$ cat src/rtl/nibble_serial_cmp_pkg.sv
// Shared types and constants for the nibble-serial magnitude comparator.
package nsc_pkg;

    localparam int unsigned NIB_W = 4;
    localparam int unsigned CNT_W = 16;

    typedef enum logic [1:0] {
        NSC_IDLE = 2'd0,
        NSC_RUN  = 2'd1,
        NSC_DONE = 2'd2
    } nsc_state_t;

endpackage

$ cat src/rtl/nibble_serial_cmp_if.sv
// Operand/result valid-ready bus between reservoir state registers and readout logic.
interface nibble_serial_cmp_if #(
    parameter int unsigned WIDTH = 16
);

    logic             in_valid;
    logic             in_ready;
    logic [WIDTH-1:0] in_a;
    logic [WIDTH-1:0] in_b;
    logic             out_valid;
    logic             out_ready;
    logic             out_lt;
    logic             out_gt;
    logic             out_eq;

    modport master (
        output in_valid, in_a, in_b, out_ready,
        input  in_ready, out_valid, out_lt, out_gt, out_eq
    );

    modport slave (
        input  in_valid, in_a, in_b, out_ready,
        output in_ready, out_valid, out_lt, out_gt, out_eq
    );

endinterface

$ cat src/rtl/nibble_serial_cmp_comp_4bit.sv
// 4-bit cascadable magnitude comparator; a nibble difference overrides the lower-order cascade.
module comp_4bit
    import nsc_pkg::*;
(
    input  logic [NIB_W-1:0] i_a,
    input  logic [NIB_W-1:0] i_b,
    input  logic             i_lt,
    input  logic             i_gt,
    input  logic             i_eq,
    output logic             o_lt2,
    output logic             o_gt2,
    output logic             o_eq2
);

    always_comb begin
        o_lt2 = i_lt;
        o_gt2 = i_gt;
        o_eq2 = i_eq;
        if (i_a > i_b) begin
            o_lt2 = 1'b0;
            o_gt2 = 1'b1;
            o_eq2 = 1'b0;
        end else if (i_a < i_b) begin
            o_lt2 = 1'b1;
            o_gt2 = 1'b0;
            o_eq2 = 1'b0;
        end
    end

endmodule

$ cat src/rtl/nibble_serial_cmp.sv
// Sequential WIDTH-bit unsigned comparator, one nibble per cycle, LSB nibble first.
// Optional delivered-gt statistics counter enabled by defining NSC_STATS_EN.
module nibble_serial_cmp
    import nsc_pkg::*;
#(
    parameter int unsigned WIDTH = 16
) (
    input  logic               clk,
    input  logic               rst,
    nibble_serial_cmp_if.slave bus
`ifdef NSC_STATS_EN
    ,
    output logic [CNT_W-1:0]   cnt_gt,
    input  logic               cnt_clr
`endif
);

    localparam int unsigned NIB       = WIDTH / NIB_W;
    localparam int unsigned NIB_CNT_W = $clog2(NIB);
    localparam logic [NIB_CNT_W-1:0] NIB_LAST = NIB_CNT_W'(NIB - 1);

    nsc_state_t           r_state;
    logic [WIDTH-1:0]     r_sh_a;
    logic [WIDTH-1:0]     r_sh_b;
    logic [NIB_CNT_W-1:0] r_nib_cnt;
    logic                 r_lt;
    logic                 r_gt;
    logic                 r_eq;
    logic                 r_in_ready;
    logic                 r_out_valid;
    logic                 r_out_lt;
    logic                 r_out_gt;
    logic                 r_out_eq;

    logic                 w_lt2;
    logic                 w_gt2;
    logic                 w_eq2;

    comp_4bit u_comp (
        .i_a   (r_sh_a[NIB_W-1:0]),
        .i_b   (r_sh_b[NIB_W-1:0]),
        .i_lt  (r_lt),
        .i_gt  (r_gt),
        .i_eq  (r_eq),
        .o_lt2 (w_lt2),
        .o_gt2 (w_gt2),
        .o_eq2 (w_eq2)
    );

    // Control FSM; the cascade flags from the last nibble are copied into the output registers.
    always_ff @(posedge clk or posedge rst) begin
        if (rst) begin
            r_state     <= NSC_IDLE;
            r_sh_a      <= '0;
            r_sh_b      <= '0;
            r_nib_cnt   <= '0;
            r_lt        <= 1'b0;
            r_gt        <= 1'b0;
            r_eq        <= 1'b0;
            r_in_ready  <= 1'b0;
            r_out_valid <= 1'b0;
            r_out_lt    <= 1'b0;
            r_out_gt    <= 1'b0;
            r_out_eq    <= 1'b0;
        end else begin
            case (r_state)
                NSC_IDLE: begin
                    r_in_ready <= 1'b1;
                    if (r_in_ready && bus.in_valid) begin
                        r_sh_a     <= bus.in_a;
                        r_sh_b     <= bus.in_b;
                        r_lt       <= 1'b0;
                        r_gt       <= 1'b0;
                        r_eq       <= 1'b1;
                        r_nib_cnt  <= '0;
                        r_in_ready <= 1'b0;
                        r_state    <= NSC_RUN;
                    end
                end
                NSC_RUN: begin
                    r_lt      <= w_lt2;
                    r_gt      <= w_gt2;
                    r_eq      <= w_eq2;
                    r_sh_a    <= r_sh_a >> NIB_W;
                    r_sh_b    <= r_sh_b >> NIB_W;
                    r_nib_cnt <= r_nib_cnt + NIB_CNT_W'(1);
                    if (r_nib_cnt == NIB_LAST) begin
                        r_out_lt    <= w_lt2;
                        r_out_gt    <= w_gt2;
                        r_out_eq    <= w_eq2;
                        r_out_valid <= 1'b1;
                        r_state     <= NSC_DONE;
                    end
                end
                NSC_DONE: begin
                    if (bus.out_ready) begin
                        r_out_valid <= 1'b0;
                        r_out_lt    <= 1'b0;
                        r_out_gt    <= 1'b0;
                        r_out_eq    <= 1'b0;
                        r_in_ready  <= 1'b1;
                        r_state     <= NSC_IDLE;
                    end
                end
                default: begin
                    r_in_ready <= 1'b0;
                    r_state    <= NSC_IDLE;
                end
            endcase
        end
    end

    assign bus.in_ready  = r_in_ready;
    assign bus.out_valid = r_out_valid;
    assign bus.out_lt    = r_out_lt;
    assign bus.out_gt    = r_out_gt;
    assign bus.out_eq    = r_out_eq;

`ifdef NSC_STATS_EN
    logic [CNT_W-1:0] r_cnt_gt;
    logic             w_gt_handoff;

    assign w_gt_handoff = r_out_valid & bus.out_ready & r_out_gt;

    // Saturating count of delivered gt results; clear wins over a same-cycle increment.
    always_ff @(posedge clk or posedge rst) begin
        if (rst) begin
            r_cnt_gt <= '0;
        end else if (cnt_clr) begin
            r_cnt_gt <= '0;
        end else if (w_gt_handoff && (r_cnt_gt != {CNT_W{1'b1}})) begin
            r_cnt_gt <= r_cnt_gt + CNT_W'(1);
        end
    end

    assign cnt_gt = r_cnt_gt;
`endif

endmodule
$ cat src/flat_wrapper.sv
// flat-port wrapper written by rule: the top's interface ports become plain ports
module nibble_serial_cmp_flat import nsc_pkg::*;
#(
    parameter int unsigned WIDTH = 16
)
  (clk, rst, bus_in_valid, bus_in_a, bus_in_b, bus_out_ready, bus_in_ready, bus_out_valid, bus_out_lt, bus_out_gt, bus_out_eq);
  nibble_serial_cmp_if #(.WIDTH(WIDTH)) bus_i ();
  input  logic clk;
  input  logic rst;
  input wire logic [$bits(bus_i.in_valid)-1:0] bus_in_valid;
  input wire logic [$bits(bus_i.in_a)-1:0] bus_in_a;
  input wire logic [$bits(bus_i.in_b)-1:0] bus_in_b;
  input wire logic [$bits(bus_i.out_ready)-1:0] bus_out_ready;
  output wire logic [$bits(bus_i.in_ready)-1:0] bus_in_ready;
  output wire logic [$bits(bus_i.out_valid)-1:0] bus_out_valid;
  output wire logic [$bits(bus_i.out_lt)-1:0] bus_out_lt;
  output wire logic [$bits(bus_i.out_gt)-1:0] bus_out_gt;
  output wire logic [$bits(bus_i.out_eq)-1:0] bus_out_eq;
  assign bus_i.in_valid = bus_in_valid;
  assign bus_i.in_a = bus_in_a;
  assign bus_i.in_b = bus_in_b;
  assign bus_i.out_ready = bus_out_ready;
  assign bus_in_ready = bus_i.in_ready;
  assign bus_out_valid = bus_i.out_valid;
  assign bus_out_lt = bus_i.out_lt;
  assign bus_out_gt = bus_i.out_gt;
  assign bus_out_eq = bus_i.out_eq;
  nibble_serial_cmp #(.WIDTH(WIDTH)) u_core (.clk(clk), .rst(rst), .bus(bus_i));
endmodule
$ cat config.mk
export PLATFORM = asap7
export DESIGN_NAME = nibble_serial_cmp_flat
export DESIGN_NICKNAME = d
export VERILOG_FILES = /design/src/rtl/nibble_serial_cmp_pkg.sv /design/src/rtl/nibble_serial_cmp_if.sv /design/src/rtl/nibble_serial_cmp_comp_4bit.sv /design/src/rtl/nibble_serial_cmp.sv /design/src/flat_wrapper.sv
export SDC_FILE = /design/constraint.sdc
export NUM_CORES = 1
export LEC_CHECK = 0
export BUFFER_PORTS_ARGS = -buffer_cell BUFx2_ASAP7_75t_R
export CAP_MARGIN = 20
export CORE_ASPECT_RATIO = 1.5
export CORE_MARGIN = 1
export CORE_UTILIZATION = 45
export CORNER = TC
export DETAILED_ROUTE_END_ITERATION = 12
export PLACE_DENSITY = 0.66
export SLEW_MARGIN = 20
export SYNTH_ARGS = -nofsm -noshare
export SYNTH_HDL_FRONTEND = slang
export SYNTH_SLANG_ARGS = --single-unit
$ cat constraint.sdc
# times in ps, capacitances in fF
create_clock -name clk -period 390 [get_ports clk]
set_input_delay 117 -clock clk [delete_from_list [all_inputs] [get_ports clk]]
set_output_delay 117 -clock clk [all_outputs]
set_load 1 [all_outputs]
==> Yosys cells after proc, flatten, opt, wreduce, memory -nomap -nowiden <==
Cells that the tools add are included.
{ "word_totals": {"register_bits": 44, "in_bits": 36, "output_inout_bits": 5, "wordCells": 63} }
{ "classes": {"n_addsub": 1, "n_lt_le_gt_ge": 2, "eq_ne": 6, "n_mux": 33, "bitwise": 1, "n_reduce_logical": 8} }
{ "ops": {"columns": ["operator", "count"], "rows": [
  ["$pmux 16 s2", 2],
  ["$mux 16", 2],
  ["$mux 1", 15],
  ["$pmux 1 s2", 7],
  ["$mux 2", 4],
  ["$pmux 2 s3", 1],
  ["$reduce_and 3->1", 2],
  ["$eq 2x2->1 const B", 2],
  ["$gt 4x4->1", 1],
  ["$lt 4x4->1", 1],
  ["$ne 2x1->1 const B", 2],
  ["$pmux 2 s2", 1],
  ["$reduce_and 2->1", 2],
  ["$reduce_bool 2->1", 2],
  ["$pmux 1 s3", 1],
  ["$add 2x1->2 const B", 1],
  ["$eq 2x1->1 const B", 1],
  ["$logic_not 2->1", 1],
  ["$ne 2x2->1 const B", 1],
  ["$logic_and 1x1->1", 1],
  ["$not 1->1", 1]
]} }

==> Depth between registers and ports, before layout <==
Gate-level depths: netlist of the first run.
{ "logic_depth": {"depth_word": 5, "ltp_mapped": 6, "mapped_depth_nobuf": 5} }

==> Hierarchy <==
From an unflattened synthesis of the first run, not the netlist that was laid out.
{ "unflattened": {"cells_unflattened": 267, "area_unflattened_um2": 36.844} }
{ "modules_own_cells": {"columns": ["mod", "instances", "cells_per_inst", "area_each_um2", "seq_area_each_um2"], "rows": [
  ["nibble_serial_cmp", 1, 248, 34.511, 16.680],
  ["comp_4bit", 1, 19, 2.333, 0.000]
]} }

==> Least setup slack after synthesis of the first run <==
OpenSTA, ideal clock, no wires.
{ "synth_path": {"path_kind": "input to register", "start": "input port bus_in_valid", "end": "register u_core.r_sh_a[0]", "setup_ps": 25.8, "t_arrival_ps": 237.3, "required_time_ps": 364.2, "setup_slack_ps": 126.9, "path_stages": 5, "path_buffers": 1, "path_cell_list": "AO21x2 > AND2x4 > BUFx6f > OA211x2 > AOI21x1"} }
{ "synth_via": {"elab_chain_cells": 3} }
{ "synth_lines": {"columns": ["item", "line_no", "source"], "rows": [
  ["start: declaration", "flat_wrapper.sv:10", "input wire logic [$bits(bus_i.in_valid)-1:0] bus_in_valid;"],
  ["$logic_and 1x1->1", "nibble_serial_cmp.sv:69", "if (r_in_ready && bus.in_valid) begin"],
  ["$ne 2x1->1 (no source line)", null, null],
  ["$reduce_and 2->1 (no source line)", null, null],
  ["end signal: assignment", "nibble_serial_cmp.sv:70", "r_sh_a <= bus.in_a;"],
  ["end signal: assignment", "nibble_serial_cmp.sv:84", "r_sh_a <= r_sh_a >> NIB_W;"],
  ["end: declaration", "nibble_serial_cmp.sv:23", "logic [WIDTH-1:0] r_sh_a;"]
]} }
Every way passes these cells.
A chain may end at the register's enable or synchronous reset.

==> Worst setup path after layout of the first run <==
{ "layout_path": {"start": "register u_core.r_state[0]", "end": "register u_core.r_sh_b[9]"} }
{ "layout_via": {"elab_chain_cells": 3, "elab_cells_between_ends": 6, "cone_classes": "eq/ne: 2; mux: 1; reduce/logical: 3"} }
{ "layout_lines": {"columns": ["item", "line_no", "source"], "rows": [
  ["start: declaration", "nibble_serial_cmp.sv:22", "nsc_state_t r_state;"],
  ["start signal: assignment", "nibble_serial_cmp.sv:53", "r_state <= NSC_IDLE;"],
  ["start signal: assignment", "nibble_serial_cmp.sv:77", "r_state <= NSC_RUN;"],
  ["start signal: assignment", "nibble_serial_cmp.sv:92", "r_state <= NSC_DONE;"],
  ["$eq 2x1->1 or $logic_not 2->1 (tied branches)", "nibble_serial_cmp.sv:66", "case (r_state)"],
  ["$reduce_bool 2->1 (no source line) or $ne 2x1->1 (tied branches)", null, null],
  ["$reduce_and 2->1 (no source line)", null, null],
  ["end signal: assignment", "nibble_serial_cmp.sv:71", "r_sh_b <= bus.in_b;"],
  ["end signal: assignment", "nibble_serial_cmp.sv:85", "r_sh_b <= r_sh_b >> NIB_W;"],
  ["end: declaration", "nibble_serial_cmp.sv:24", "logic [WIDTH-1:0] r_sh_b;"]
]} }
Parallel ways exist; a longest one is shown, timed or not.

==> results.sh, run 1 <==
export IMPL_status="finished clean"
export IMPL_critPathKind="register to register"
export IMPL_cts_tree="done"
export IMPL_synth_distinct_cells=28
export IMPL_drtIter0Drc=40
export IMPL_n_fill_cell=413
export IMPL_firstDrtPassIters=3
export IMPL_ys_seq_area_share_pct=50.1
export IMPL_layout_min_cycle_time_ps=289
export IMPL_setup_viol=0
export IMPL_synth_ff_latch_count=44
export IMPL_clock_skew_ps=6.03
export IMPL_wl_per_cell_um=1.54
export IMPL_pin_count=41
export IMPL_ir_worst_vdd_mv=4.34
export IMPL_track_usage_pct=6.94
export IMPL_nNetsFinal=333
export IMPL_post_synth_main_area_contributors="DFFASRHQNx1 50%, AOI21x1 9.1%, OA211x2 9.1%"
export IMPL_pre_cts_slack_ps=93.6
export IMPL_tightest_slew_ps=206
export IMPL_drt_drc_violations_left=0
export IMPL_cp_data_required_time_ps=426
export IMPL_dieArea_um2=113
export IMPL_place_congestion=0.541
export IMPL_numPortBuffers=40
export IMPL_path_clk_slew_ps=41
export IMPL_drv_slew=0
export IMPL_grt_pass1_vias=2173
export IMPL_cts_resized_gates=0
export IMPL_synth_area_leader_cell="DFFASRHQNx1"
export IMPL_grt_max_degree=45
export IMPL_cts_setup_buffers=0
export IMPL_netlist_area_um2=33.3
export IMPL_worstPathMaxFanout=32
export IMPL_hold_viol_final=0
export IMPL_holdCritPathClass="register to register"
export IMPL_power_per_cell_area_mw_per_mm2=19900
export IMPL_clock_sinks=44
export IMPL_fin_util_pct=56.5
export IMPL_vias=2182
export IMPL_rsz0062_at_grt="false"
export IMPL_insertedDiodeCount=0
export IMPL_leakage_uw=0.0237
export IMPL_cts_max_level=2
export IMPL_endpoint_kind="register"
export IMPL_cts_buffers=5
export IMPL_root_buffer="BUFx2"
export IMPL_fin_ws_ps=101
export IMPL_synth_avg_cell_area_um2=0.153
export IMPL_max_freq_mhz=3460
export IMPL_dieHeight_um=12.5
export IMPL_std_cell_rows=38
export IMPL_clk_path_buf_depth=2
export IMPL_syn_inst=217
export IMPL_timing_final_crit_share_pct=74.0
export IMPL_area_growth_syn_to_layout_pct=21.5
export IMPL_yosysTopAreaCellShare_pct=50.1
export IMPL_tns_ps=0
export IMPL_routed_wl_um=576
export IMPL_cts_hold_buffers=0
export IMPL_insertion_delay_ps=56
export IMPL_core_um2=71.5
export IMPL_ant_nets=0
export IMPL_maxCapViolations=0
export IMPL_critical_path_arrival_ps=324
export IMPL_viasPerCell=5.83
export IMPL_die_x_um=9.02
export IMPL_dp_hpwl_um=408
export IMPL_slew_headroom_pct=35.7
export IMPL_start_util_pct=46.6
export IMPL_start_kind="register"
export IMPL_grt_pass1_wl_um=983
export IMPL_yosys_warnings=1
export IMPL_drive_gt1_share_pct=31.9
export IMPL_overflow=0
-- synthesized netlist by cell type, drive strengths merged --
| master | n |
|---|---|
| DFFASRHQN | 44 |
| NAND2 | 30 |
| AOI21 | 26 |
| OA211 | 26 |
| INV | 23 |
| AO21 | 15 |
| BUF | 14 |
| AND3 | 11 |
| OR3 | 6 |
| OAI21 | 4 |
| OA21 | 3 |
| AND2 | 2 |
| MAJ | 2 |
| NOR2 | 2 |
| XNOR2 | 2 |
| XOR2 | 2 |
| AO22 | 1 |
| AO32 | 1 |
| OAI22 | 1 |
| OR4 | 1 |
| TIEHI | 1 |
-- where the power goes --
group / switching [uW] / total [uW] / internal (uW)
Combinational: 227 / 429 / 202
Clock: 42.8 / 85.9 / 43.1
Sequential: 56.2 / 290 / 234
Total: 326 / 805 / 479
-- layout by cell type, fill, tap and decap left out, drive strengths merged --
master	n
AND2	2
AND3	11
AO21	15
AO22	1
AO32	1
AOI21	26
BUF	52
DFFASRHQN	44
INV	23
MAJ	2
NAND2	30
NOR2	2
OA21	3
OA211	26
OAI21	4
OAI22	1
OR3	6
OR4	1
TIEHI	44
XNOR2	2
XOR2	2
-- sequential cells by signal, indices dropped and copies added (netlist names) --
register,flops
u_core.r_gt,1
u_core.bus.in_ready,1
u_core.bus.out_lt,1
u_core.bus.out_eq,1
u_core.bus.out_gt,1
u_core.r_eq,1
u_core.r_state,2
u_core.r_lt,1
u_core.bus.out_valid,1
u_core.r_sh_b,16
u_core.r_sh_a,16
u_core.r_nib_cnt,2
-- metrics by stage --
stage / instances / cell area [um2] / power [uW] / hold slack [ps]
4_1_cts: 374 / 40.4 / 812 / 54.4
2_1_floorplan: 260 / 35.2 / 693 / 54.8
5_1_grt: 374 / 40.4 / 840 / 55.7
3_3_place_gp: 366 / 39.5 / 726 / 56.7
6_report: 374 / 40.4 / 805 / 54.1
3_5_place_dp: 366 / 39.5 / 730 / 57.2
-- worst max-delay path, stage by stage, from the launching register on --
cell and delay, ps:
DFFASRHQNx1 73, INVx3 20, NAND2x2 51, BUFx6f 49, NAND2x1 14, OA211x2 39
AOI21x1 13
-- worst paths after layout --
| kind | start | endpoint | slack, ps | cells after the start |
|---|---|---|---|---|
| setup / recovery | u_core.r_state[0] | u_core.r_sh_b[9] | 101 | 6 |
| setup reg to reg | u_core.r_state[0] | u_core.r_sh_b[9] | 101 | 6 |
| max in group asynchronous | rst | u_core.r_sh_a[5] | 245 | 2 |
| hold / removal | u_core.r_sh_b[9] | u_core.r_sh_b[9] | 54 | 1 |
| min in group asynchronous | rst | u_core.r_sh_a[2] | 96 | 2 |
| hold reg to reg | u_core.r_sh_b[9] | u_core.r_sh_b[9] | 54 | 1 |
-- final cells by class --
class	instances	area [um2]	share of cell area, %
Clock buffer	8	0.948	2.34
Tap cell	76	2.22	5.48
Timing Repair Buffer	44	3.38	8.37
Multi-Input combinational cell	135	14.2	35.1
Inverter	23	1.06	2.63
Sequential cell	44	16.7	41.3
Tie cell	44	1.92	4.76
-- per-layer routing --
metal	part of all wire (%)	routed length (um)	GRT usage [%]	vias to the layer above
M1	-	-	-	856
M7	0	0	0	-
M4	6.1	35	2.36	24
M6	0	0	0	0
M3	54	313	15.3	78
M2	36	205	13.9	1224
M5	3.6	21	2.30	0
-- kinds of logic after synthesis --
group                    share of synthesized area [%]
AO/OA/AOI/OAI                                     25.7
AND/OR/NAND/NOR                                   14.2
flip-flops                                        50.1
buffers and inverters                             7.06
XOR/XNOR                                          1.93
adder cells (fa/ha/maj)                          0.789
other                                            0.131
Note: power is estimated with default switching activity, not from simulation.
==> run 2: changes to the inputs <==
--- a/config.mk
+++ b/config.mk
@@ -12,7 +12,7 @@
 export CORE_UTILIZATION = 45
 export CORNER = TC
 export DETAILED_ROUTE_END_ITERATION = 12
-export PLACE_DENSITY = 0.66
+export PLACE_DENSITY = 0.69
 export SLEW_MARGIN = 20
 export SYNTH_ARGS = -nofsm -noshare
 export SYNTH_HDL_FRONTEND = slang
==> constraint.sdc (replaced) <==
# times in ps, capacitances in fF
create_clock -name clk -period 246 [get_ports clk]
set_input_delay 73.8 -clock clk [delete_from_list [all_inputs] [get_ports clk]]
set_output_delay 73.8 -clock clk [all_outputs]
set_load 1 [all_outputs]
==> run 2 against run 1 <==
Against the previous run:
- combinational power rose by 88%
- via count rose by 6.6%
- critical path type unchanged
- wire length rose by 9.4%
- clock power fell by 3.5%
- sequential cell count did not move
- die area did not move
- critical path depth did not move
- sequential share of layout area fell by 1.8 points
- global-route usage rose by 0.23 points
==> results.sh, run 2 (synthesis gave the netlist of run 1 again) <==
export IMPL_status="finished clean"
export IMPL_tns_ps=0
export IMPL_whs_ps=30.0
export IMPL_numPortBuffers=40
export IMPL_grt_pass1_wl_um=1010
export IMPL_clock_sinks=44
export IMPL_drtIter0Drc=52
export IMPL_nNetsFinal=353
export IMPL_fin_util_pct=59.1
export IMPL_root_buffer="BUFx2"
export IMPL_critical_path_arrival_ps=276
export IMPL_cts_max_level=2
export IMPL_dieHeight_um=12.5
export IMPL_clock_skew_ps=4.86
export IMPL_track_usage_pct=7.17
export IMPL_insertedDiodeCount=0
export IMPL_reg_top3="u_core.r_sh_a: 16 flops, u_core.r_sh_b: 16 flops"
export IMPL_wl_per_cell_um=1.61
export IMPL_ir_worst_vdd_mv=6.19
export IMPL_wl_m2_um=211
export IMPL_maxCapViolations=0
export IMPL_routed_wl_um=630
export IMPL_drt_drc_violations_left=0
export IMPL_cts_buffers=5
export IMPL_slew_headroom_pct=71.3
export IMPL_place_congestion=0.508
export IMPL_dieArea_um2=113
export IMPL_std_cell_rows=38
export IMPL_grt_max_degree=41
export IMPL_clk_path_buf_depth=2
export IMPL_drive_gt1_share_pct=35.6
export IMPL_die_x_um=9.02
export IMPL_ant_nets=0
export IMPL_drv_slew=0
export IMPL_endpoint_kind="register"
export IMPL_finalNonFillerCells=391
export IMPL_pin_count=41
export IMPL_critPathKind="register to register"
export IMPL_rsz0062_at_grt="false"
export IMPL_start_util_pct=46.6
export IMPL_grt_pass1_vias=2253
export IMPL_timing_final_crit_share_pct=98.0
export IMPL_dp_cells=382
export IMPL_leakage_uw=0.0261
export IMPL_place_area_um2=41.2
export IMPL_layout_min_cycle_time_ps=241
export IMPL_overflow=0
export IMPL_tightest_slew_ps=91.7
export IMPL_viasPerCell=5.95
export IMPL_vias=2327
export IMPL_worstPathMaxFanout=6
export IMPL_core_um2=71.5
export IMPL_wl_m3_um=344
export IMPL_power_per_cell_area_mw_per_mm2=31800
export IMPL_cts_tree="done"
export IMPL_firstDrtPassIters=4
export IMPL_insertion_delay_ps=54
export IMPL_cts_hold_buffers=0
export IMPL_final_cell_mix="44 x BUFx2, 44 x DFFASRHQNx1, 44 x TIEHIx1"
export IMPL_holdCritPathClass="input port to asynchronous set/reset pin"
export IMPL_area_growth_syn_to_layout_pct=26.9
export IMPL_setup_viol=0
export IMPL_path_clk_slew_ps=37
export IMPL_hold_viol_final=0
export IMPL_start_kind="register"
export IMPL_design_area_um2=42.2
export IMPL_cp_data_required_time_ps=281
export IMPL_route_m4_wl_um=53
export IMPL_max_freq_mhz=4150
export IMPL_dp_hpwl_um=451
## run 2: worst paths after layout
kind / from / slack (ps) / depth (start not counted) / endpoint
max: u_core.r_state[1] / 5 / 6 / u_core.r_sh_b[9]
max in group asynchronous: rst / 142 / 3 / u_core.r_sh_a[8]
max reg2reg: u_core.r_state[1] / 5 / 6 / u_core.r_sh_b[9]
min in group clk: bus_out_ready / 44 / 3 / u_core.r_state[1]
min: rst / 30 / 2 / u_core.r_sh_a[2]
min reg2reg: u_core.bus.out_valid / 54 / 1 / u_core.bus.out_valid
## run 2: report_power, final
| part | switching, uW | internal, uW |
|---|---|---|
| Combinational | 395 | 410 |
| Clock | 61.8 | 21.0 |
| Sequential | 84.0 | 371 |
| Total | 540 | 803 |
## run 2: layout make-up
class / instances / area (um2)
flip-flops and latches: 44 / 16.7
multi-input cells: 136 / 14.4
repair buffers: 63 / 5.58
clock buffers: 5 / 0.365
inverters: 23 / 1.06
well taps: 76 / 2.22
tie cells: 44 / 1.92
fillers: 407 / 29.3
## run 2: critical path: stages, from the launching register on
cell and delay [ps]:
DFFASRHQNx1 79, NAND2x2 36, BUFx3 26, BUFx4f 21
NAND2x1 9, OA211x2 36, AOI21x1 13
## run 2: stage by stage
step	setup WS [ps]	total power (uW)
final	4.95	1340
after global routing	0.400	1400
after CTS	0.333	1300
after detailed placement	0.0593	1230
after global placement	1.46	1220
after floorplan	4.53	1100
## run 2: metal layers
layer	track usage [%]	up-vias
M1	-	894
M2	13.2	1300
M3	16.1	106
M4	3.07	25
M5	2.52	2
M6	0	0
M7	0	-
## run 2: what timing repair did
action	CTS	global route
endpoints found under the setup margin	0	19
setup buffers	0	2
gates resized for setup	0	5
==> run 3: changes to the inputs <==
--- a/config.mk
+++ b/config.mk
@@ -12,6 +12,7 @@
 export CORE_UTILIZATION = 45
 export CORNER = TC
 export DETAILED_ROUTE_END_ITERATION = 12
+export MAX_ROUTING_LAYER = M5
 export PLACE_DENSITY = 0.69
 export SLEW_MARGIN = 20
 export SYNTH_ARGS = -nofsm -noshare
==> run 3 against run 2 <==
Against the previous run:
- utilization rose by 0.35 points
- sequential power barely moved
- register-to-register slack improved by 2 ps
- worst hold slack got worse by 2.1 ps
- sequential cell count did not move
- critical endpoint is now u_core.bus.out_lt
- clock-buffer cell count rose by 2
- power rose by 1.7%
- clock skew rose by 0.38 ps
==> results.sh, run 3 (synthesis gave the netlist of run 1 again) <==
export IMPL_numPortBuffers=40
export IMPL_slew_headroom_pct=71.2
export IMPL_drt_drc_violations_left=0
export IMPL_start_kind="register"
export IMPL_wl_per_cell_um=1.61
export IMPL_leakage_uw=0.0265
export IMPL_cts_buffers=5
export IMPL_overflow=0
export IMPL_cp_data_required_time_ps=282
export IMPL_critPathKind="register to register"
export IMPL_reg_top3="u_core.r_sh_a: 16 flops, u_core.r_sh_b: 16 flops"
export IMPL_ant_nets=0
export IMPL_whs_ps=27.9
export IMPL_std_cell_rows=38
export IMPL_tightest_slew_ps=92.2
export IMPL_area_growth_syn_to_layout_pct=27.6
export IMPL_max_freq_mhz=4190
export IMPL_final_common_cell="BUFx2"
export IMPL_layout_min_cycle_time_ps=239
export IMPL_holdCritPathClass="input port to asynchronous set/reset pin"
export IMPL_cts_hold_buffers=0
export IMPL_ir_worst_vdd_mv=6.43
export IMPL_die_x_um=9.02
export IMPL_grt_pass1_vias=2290
export IMPL_status="finished clean"
export IMPL_routed_wl_um=634
export IMPL_vias=2323
export IMPL_grt_pass1_wl_um=1040
export IMPL_cts_max_level=2
export IMPL_final_cell_mix="46 x BUFx2, 44 x DFFASRHQNx1, 44 x TIEHIx1"
export IMPL_viasPerCell=5.91
export IMPL_dieHeight_um=12.5
export IMPL_wl_m2_um=227
export IMPL_nNetsFinal=353
export IMPL_clock_skew_ps=5.25
export IMPL_firstDrtPassIters=4
export IMPL_pin_count=41
export IMPL_cts_tree="done"
export IMPL_place_area_um2=41.2
export IMPL_timing_final_crit_share_pct=97.1
export IMPL_design_area_um2=42.5
export IMPL_wl_m3_um=346
export IMPL_power_per_cell_area_mw_per_mm2=32200
export IMPL_dieArea_um2=113
export IMPL_drive_gt1_share_pct=36.3
export IMPL_worstPathMaxFanout=6
export IMPL_place_congestion=0.553
export IMPL_setup_viol=0
export IMPL_clock_sinks=44
export IMPL_clk_path_buf_depth=2
export IMPL_insertedDiodeCount=0
export IMPL_critical_path_arrival_ps=275
export IMPL_highest_layer="M5"
export IMPL_path_clk_slew_ps=39
export IMPL_route_m4_wl_um=37
export IMPL_grt_max_degree=41
export IMPL_root_buffer="BUFx2"
export IMPL_core_um2=71.5
export IMPL_start_util_pct=46.6
export IMPL_drv_slew=0
export IMPL_maxCapViolations=0
export IMPL_drtIter0Drc=41
export IMPL_rsz0062_at_grt="false"
export IMPL_dp_hpwl_um=455
export IMPL_insertion_delay_ps=55
export IMPL_track_usage_pct=9.59
export IMPL_hold_viol_final=0
export IMPL_endpoint_kind="register"
[run 3: cell count changes in the layout (fill, tap and decap cells not counted), sizes merged]
cell / before / now
BUF: 68 / 70
[run 3: routing by layer]
layer | track usage [%] | vias up
M4 | 2.32 | 27
M5 | 2.49 | 0
M6 | - | 0
M7 | - | -
M3 | 16.2 | 100
M1 | - | 896
M2 | 14.6 | 1300
[run 3: path summary, 6_finish.rpt]
| path | start | to | slack [ps] | cells past startpoint |
|---|---|---|---|---|
| min in group clk | bus_in_a[15] | u_core.r_sh_a[15] | 43 | 3 |
| worst min register to register | u_core.bus.out_valid | u_core.bus.out_valid | 54 | 1 |
| worst min-delay path | rst | u_core.r_sh_a[2] | 28 | 2 |
| max in group asynchronous | rst | u_core.r_sh_b[5] | 144 | 3 |
| worst max-delay path | u_core.r_state[0] | u_core.bus.out_lt | 7 | 6 |
| worst max register to register | u_core.r_state[0] | u_core.bus.out_lt | 7 | 6 |
[run 3: final cells by class]
type | count | area [um2]
clock buffer | 7 | 0.642
inverter | 23 | 1.06
sequential | 44 | 16.7
timing repair buffer | 63 | 5.54
fill | 416 | 29.0
multi-input combinational | 136 | 14.4
tie | 44 | 1.92
tap | 76 | 2.22
[run 3: what timing repair did]
| item | CTS | global route |
|---|---|---|
| setup endpoints to repair | 2 | 16 |
| resized for setup | 1 | 3 |
| pin swaps | 0 | 1 |
| setup buffers | 0 | 2 |
| cloned | 0 | 2 |
[run 3: report_power, final]
part	leakage [uW]	total [uW]	internal, uW	switching (uW)
clock network	0.000716	108	41.8	66.5
registers	0.00772	455	371	83.5
logic	0.0180	803	408	395
[run 3: worst max-delay path: stages (launching register included)]
cell and delay [ps]:
DFFASRHQNx1 75, INVx3 18, NAND2x2 19, BUFx3 31, OR4x1 39, OA21x2 27, OAI21x1 8
[run 3: through the flow]
step	total power (uW)	util, %	setup TNS, ps	instances	setup slack [ps]
2_1_floorplan	1100	-	0	260	4.53
3_3_place_gp	1220	57.6	0	382	1.40
3_5_place_dp	1230	57.6	-0.564	382	-0.564
4_1_cts	1330	58.5	0	389	2.95
5_1_grt	1420	59.4	0	393	0.679
6_report	1370	59.4	0	393	7.25
